File: config.mk
export PLATFORM = asap7
export DESIGN_NAME = conv_reduce
export DESIGN_NICKNAME = d
export VERILOG_FILES = /design/src/rtl/conv_pkg.sv /design/src/rtl/conv_reduce_sat.sv /design/src/rtl/conv_reduce.sv
export SDC_FILE = /design/constraint.sdc
export NUM_CORES = 2
export LEC_CHECK = 0
export BUFFER_PORTS_ARGS = -buffer_cell BUFx2_ASAP7_75t_R
export CAP_MARGIN = 20
export CORE_MARGIN = 1
export CORE_UTILIZATION = 60
export CORNER = WC
export CTS_CLUSTER_SIZE = 25
export DETAILED_ROUTE_END_ITERATION = 12
export PLACE_DENSITY = 0.8
export SLEW_MARGIN = 20
export SYNTH_ARGS = -nofsm -noshare
export SYNTH_HDL_FRONTEND = slang
export SYNTH_SLANG_ARGS = --single-unit
File: constraint.sdc
# times in ps, capacitances in fF
create_clock -name clk -period 2660 [get_ports clk]
set_clock_uncertainty 5 [all_clocks]
set_input_delay 133 -clock clk [delete_from_list [all_inputs] [get_ports clk]]
set_output_delay 133 -clock clk [all_outputs]
set_load 0.5 [all_outputs]
File: src/rtl/conv_pkg.sv
// Shared types and widths for the convolution datapath.
package conv_pkg;

  localparam int unsigned K      = 5;
  localparam int unsigned PROD_W = 17;
  localparam int unsigned ROW_W  = 20;
  localparam int unsigned SUM_W  = 23;

  typedef logic [7:0]          pixel_t;
  typedef pixel_t [4:0][4:0]   kernel_t;
  typedef logic signed [7:0]   coef_t;
  typedef coef_t [4:0][4:0]    coeff_t;

  typedef logic signed [PROD_W-1:0] prod_t;
  typedef logic signed [ROW_W-1:0]  row_t;
  typedef logic signed [SUM_W-1:0]  sum_t;

  typedef struct packed {
    logic user;
    logic last;
  } flags_t;

endpackage

File: src/rtl/conv_reduce_sat.sv
// Rounds (half-up), arithmetically shifts and clamps a weighted sum to a pixel.
module conv_reduce_sat
  import conv_pkg::*;
#(
  parameter int unsigned SHIFT = 4
) (
  input  sum_t   sum_i,
  output pixel_t pix_o
);

  localparam int unsigned RND_I = (SHIFT > 0) ? (32'd1 << (SHIFT - 1)) : 32'd0;
  localparam logic signed [SUM_W:0] RND  = (SUM_W + 1)'(RND_I);
  localparam logic signed [SUM_W:0] PMAX = (SUM_W + 1)'(255);

  logic signed [SUM_W:0] rnd;
  logic signed [SUM_W:0] shd;

  // One guard bit so the rounding term can never wrap the sum.
  always_comb begin
    rnd   = $signed({sum_i[SUM_W-1], sum_i}) + RND;
    shd   = rnd >>> SHIFT;
    pix_o = '0;
    if (shd[SUM_W])
      pix_o = '0;
    else if (shd > PMAX)
      pix_o = '1;
    else
      pix_o = shd[7:0];
  end

endmodule

File: src/rtl/conv_reduce.sv
// 5x5 weighted-sum reduction with rounding/saturation and regenerated
// AXI-stream framing; three bubble-collapsing stages (S1 products, S2 rows, OUT).
module conv_reduce
  import conv_pkg::*;
#(
  parameter int unsigned IMG_W = 64,
  parameter int unsigned IMG_H = 64,
  parameter int unsigned SHIFT = 4
) (
  input  logic    clk,
  input  logic    arst_n,
  input  logic    s_tvalid_i,
  input  kernel_t s_tdata_i,
  output logic    s_tready_o,
  input  coeff_t  coeff_i,
  input  logic    m_tready_i,
  output logic    m_tvalid_o,
  output pixel_t  m_tdata_o,
  output logic    m_tuser_o,
  output logic    m_tlast_o,
  output logic    busy_o
);

  localparam int unsigned CW = (IMG_W > 1) ? $clog2(IMG_W) : 1;
  localparam int unsigned RW = (IMG_H > 1) ? $clog2(IMG_H) : 1;

  logic [CW-1:0] col;
  logic [RW-1:0] row;
  logic          col_last, row_last;

  logic vld_s1, vld_s2, vld_out;
  logic rdy_s1, rdy_s2, rdy_out;
  logic acc, adv_s2, adv_out;

  prod_t  prod_c [K][K];
  prod_t  prod_q [K][K];
  row_t   rsum_c [K];
  row_t   rsum_q [K];
  sum_t   total;
  pixel_t pix_c;
  flags_t flg_c, s1_f, s2_f;

  assign rdy_out    = !vld_out || m_tready_i;
  assign rdy_s2     = !vld_s2  || rdy_out;
  assign rdy_s1     = !vld_s1  || rdy_s2;
  assign s_tready_o = rdy_s1;
  assign busy_o     = vld_s1 | vld_s2 | vld_out;
  assign m_tvalid_o = vld_out;

  assign acc     = s_tvalid_i && rdy_s1;
  assign adv_s2  = vld_s1 && rdy_s2;
  assign adv_out = vld_s2 && rdy_out;

  assign col_last = (col == CW'(IMG_W - 1));
  assign row_last = (row == RW'(IMG_H - 1));

  always_comb begin
    flg_c.user = (col == '0) && (row == '0);
    flg_c.last = col_last;
  end

  always_comb begin
    for (int unsigned r = 0; r < K; r++)
      for (int unsigned c = 0; c < K; c++)
        prod_c[r][c] = PROD_W'($signed({1'b0, s_tdata_i[r][c]})) *
                       PROD_W'($signed(coeff_i[r][c]));
  end

  always_comb begin
    for (int unsigned r = 0; r < K; r++) begin
      rsum_c[r] = '0;
      for (int unsigned c = 0; c < K; c++)
        rsum_c[r] = rsum_c[r] + ROW_W'(prod_q[r][c]);
    end
  end

  always_comb begin
    total = '0;
    for (int unsigned r = 0; r < K; r++)
      total = total + SUM_W'(rsum_q[r]);
  end

  conv_reduce_sat #(.SHIFT(SHIFT)) u_sat (
    .sum_i (total),
    .pix_o (pix_c)
  );

  // A stage reloads whenever it can move; the incoming valid decides occupancy.
  always_ff @(posedge clk or negedge arst_n) begin
    if (!arst_n) begin
      vld_s1  <= 1'b0;
      vld_s2  <= 1'b0;
      vld_out <= 1'b0;
    end else begin
      if (rdy_s1)  vld_s1  <= s_tvalid_i;
      if (rdy_s2)  vld_s2  <= vld_s1;
      if (rdy_out) vld_out <= vld_s2;
    end
  end

  always_ff @(posedge clk or negedge arst_n) begin
    if (!arst_n) begin
      col <= '0;
      row <= '0;
    end else if (acc) begin
      if (col_last) begin
        col <= '0;
        row <= row_last ? '0 : row + RW'(1);
      end else begin
        col <= col + CW'(1);
      end
    end
  end

  always_ff @(posedge clk) begin
    if (acc) begin
      prod_q <= prod_c;
      s1_f   <= flg_c;
    end
    if (adv_s2) begin
      rsum_q <= rsum_c;
      s2_f   <= s1_f;
    end
  end

  always_ff @(posedge clk or negedge arst_n) begin
    if (!arst_n) begin
      m_tdata_o <= '0;
      m_tuser_o <= 1'b0;
      m_tlast_o <= 1'b0;
    end else if (adv_out) begin
      m_tdata_o <= pix_c;
      m_tuser_o <= s2_f.user;
      m_tlast_o <= s2_f.last;
    end
  end

endmodule
==> flow_summary_export.csv <==
group,metric,value,unit
synth,netlist_area,0.001167,mm²
synth,yosysUniqueCellTypes,46,
min_path,worstHoldPathType,"in -> async",
synth,ys.flop_type,"DFFHQNx1",
sta,slew_violations,0,
global_routing,grt_max_degree,98,
final_layout,drive_above_1_share,0.4181,
floorplan,die_area,0.002126,mm²
floorplan,initial_core_util,0.6018,
floorplan,chipHeight,46.10,µm
cts,clockBufferDepth,3,
routing,wire_per_inst,2.152,µm
critical_path,crit_required,2753,ps
sta,hold_viol,0,
final_layout,fin_cells,10728,
critical_path,endpoint_kind,"flip-flop",
critical_path,cp_slowest_cell,"FAx1",
placed_design,io_buffers,416,
synth,seq_area_frac_synth,0.1363,
routing,first_pass_iters,5,
global_routing,grt.total_usage,0.1324,
placed_design,hpwl,19530,µm
sta,rsz0062_at_grt,"false",
global_routing,grt_pass1_wl,37450,µm
synth,ys_warn_count,1,
critical_path,critPathKind,"reg -> reg",
routing,drtIter0Drc,1971,
sta,clock.fmax,0.8082,GHz
critical_path,path_buf_inv,5,
sta,fin_crit_sh,0.4652,
cts,root_buffer,"BUFx16f",
sta,fin_crit,1237,ps
cts,cts.repair.resized,0,
sta,worst_slew_pin_slew,244.3,ps
routing,route.layer.m2.wl,7687,µm
sta,setup_viol,0,
critical_path,cpMostUsedCell,"MAJx2",
placed_design,place.gp.congestion,0.6102,
routing,wirelength,23090,µm
placed_design,place_inst,10641,
cts,cts_tree,"done",
cts,cts_max_level,2,
sta,tns,0,ps
synth,async_flop_share,0.04647,
final_layout,diodes,0,
synth,synthCells,10276,
critical_path,critPathLaunchType,"flip-flop",
cts,clock_latency,119,ps
final_layout,layout_commonest_cell,"INVx1",
run,maxCapViolations,0,
final_layout,layout_common_cells,"INVx1 (2,427), AND2x2 (1,363), FAx1 (1,267)",
floorplan,io_pins,417,
sta,slew_headroom,0.2365,
routing,drt-vias-per-instance,7.223,
cts,clk_pin_slew_worst_paths,26,ps
final_layout,fill_cells,9926,
routing,vias,77484,
cts,numCtsBuffers,34,
synth,yosysTopAreaCell,"FAx1",
critical_path,worstPathMaxFanout,2,
synth,synth_area_per_cell,0.1136,µm²
global_routing,grt_overflow,0,
routing,drc_errors,0,
synth,ys_ff_latch,538,
cts,cts_num_sinks,538,
critical_path,cp_data_arrival_time,1331,ps
critical_path,crit_path_cell_trace,"INVx1, FAx1, INVx1, FAx1, INVx1, FAx1, OR3x1, FAx1, INVx1, MAJx2, MAJx2, INVx1, FAx1, MAJx2, OA221x2, OA222x2, OA21x2, MAJx2, MAJx2, MAJx2, MAJx2, XNOR2x2, OA21x2",
critical_path,cpPeakStageDelay,110,ps
floorplan,core,0.001939,mm²
cts,holdBufCountCts,0,
routing,m4_length,2528,µm
final_layout,syn_to_final_growth,2.687,%
synth,yosysTopAreaCellShare,0.2216,
final_layout,nNetsFinal,11966,
floorplan,num_rows,163,
status,status,"finished, final reports clean",
floorplan,die_x,46.10,µm
routing,ant_nets,0,
synth,synthTopCellsByArea,"FAx1 (22%), DFFHQNx1 (13%), XNOR2x2 (11%)",
global_routing,grt_pass1_vias,75543,
critical_path,cpLargestDelayFamily,"adder cells",
cts,postCtsSetupBuffers,0,
routing,dr_wl_m3,12070,µm
-- path summary, 6_finish.rpt --
path	cells after the start	slack (ps)	from	end
max	23	1423	prod_q[273]	rsum_q[76]
min	1	43	arst_n	row[1]
max reg2reg	23	1423	prod_q[273]	rsum_q[76]
min reg2reg	1	71	s1_f[0]	s1_f[0]
max in group asynchronous	1	2566	arst_n	vld_s1
min in group clk	3	58	m_tready_i	m_tvalid_o
-- per-layer routing --
| metal | GRT usage | part of all wire | vias to the layer above |
|---|---|---|---|
| M1 | - | - | 28242 |
| M2 | 0.3073 | 0.33 | 44077 |
| M3 | 0.2855 | 0.52 | 4680 |
| M4 | 0.02390 | 0.11 | 477 |
| M5 | 0.02697 | 0.034 | 8 |
| M6 | 0 | 0 | 0 |
| M7 | 0 | 0 | - |
-- sequential cells by signal, indices dropped and copies added (netlist names) --
register	cells
prod_q	409
s1_f	2
row	6
m_tuser_o	1
vld_s1	1
m_tdata_o	8
col	6
m_tvalid_o	1
rsum_q	100
vld_s2	1
s2_f	2
m_tlast_o	1
-- cells in the mapped netlist (all sizes together) (14+ instances only) --
cell	number
DFFASRHQN	25
OA22	34
MAJ	305
OAI21	38
AO221	37
AND4	164
BUF	521
OA31	16
XNOR2	771
XOR2	283
NAND2	511
OR4	14
AOI21	35
FA	1267
AND3	118
AND2	1363
DFFHQN	513
INV	2427
OR2	218
OR3	102
OA211	282
AO21	441
OA21	478
NOR2	235
-- metrics by stage --
| step | hold slack (ps) | utilization | area, µm² | worst slack, ps |
|---|---|---|---|---|
| floorplan | 68.95 | - | 1168 | 1437 |
| global placement | 70.90 | 0.6056 | 1174 | 1359 |
| detailed placement | 71.34 | 0.6063 | 1176 | 1343 |
| CTS | 31.66 | 0.6162 | 1195 | 1431 |
| global route | 38.18 | 0.6180 | 1198 | 1388 |
| finish | 42.54 | 0.6180 | 1198 | 1423 |
-- logic make-up after synthesis --
kind of cell	after synthesis	share of synthesized area
buf+inv	2948	0.1236
simple gates	2742	0.2084
fa+ha+maj	1572	0.2559
compound gates	1421	0.1309
xor+xnor	1054	0.1449
flops	538	0.1363
other cells	1	0.00003748
-- worst register-to-register path: stages, from the launching register on --
cell and delay (ps):
DFFHQNx1 75, INVx1 29, FAx1 62, INVx1 31, FAx1 81, INVx1 31, FAx1 110, OR3x1 74
FAx1 62, INVx1 25, MAJx2 46, MAJx2 47, INVx1 25, FAx1 42, MAJx2 57, OA221x2 57
OA222x2 51, OA21x2 43, MAJx2 44, MAJx2 48, MAJx2 49, MAJx2 46, XNOR2x2 44, OA21x2 30
-- final cells by class --
type	instances	area, µm²	share of cell area
Sequential cell	538	159.1	0.1327
Multi-Input combinational cell	6789	863.8	0.7207
Clock buffer	47	16.58	0.01383
Inverter	2427	106.2	0.08858
Tie cell	25	1.094	0.0009124
Clock inverter	14	2.668	0.002226
Timing Repair Buffer	480	37.22	0.03106
Tap cell	408	11.90	0.009927
Power is not shown: default switching activity piles up to over one toggle a cycle in this logic, so the estimate is an artifact.
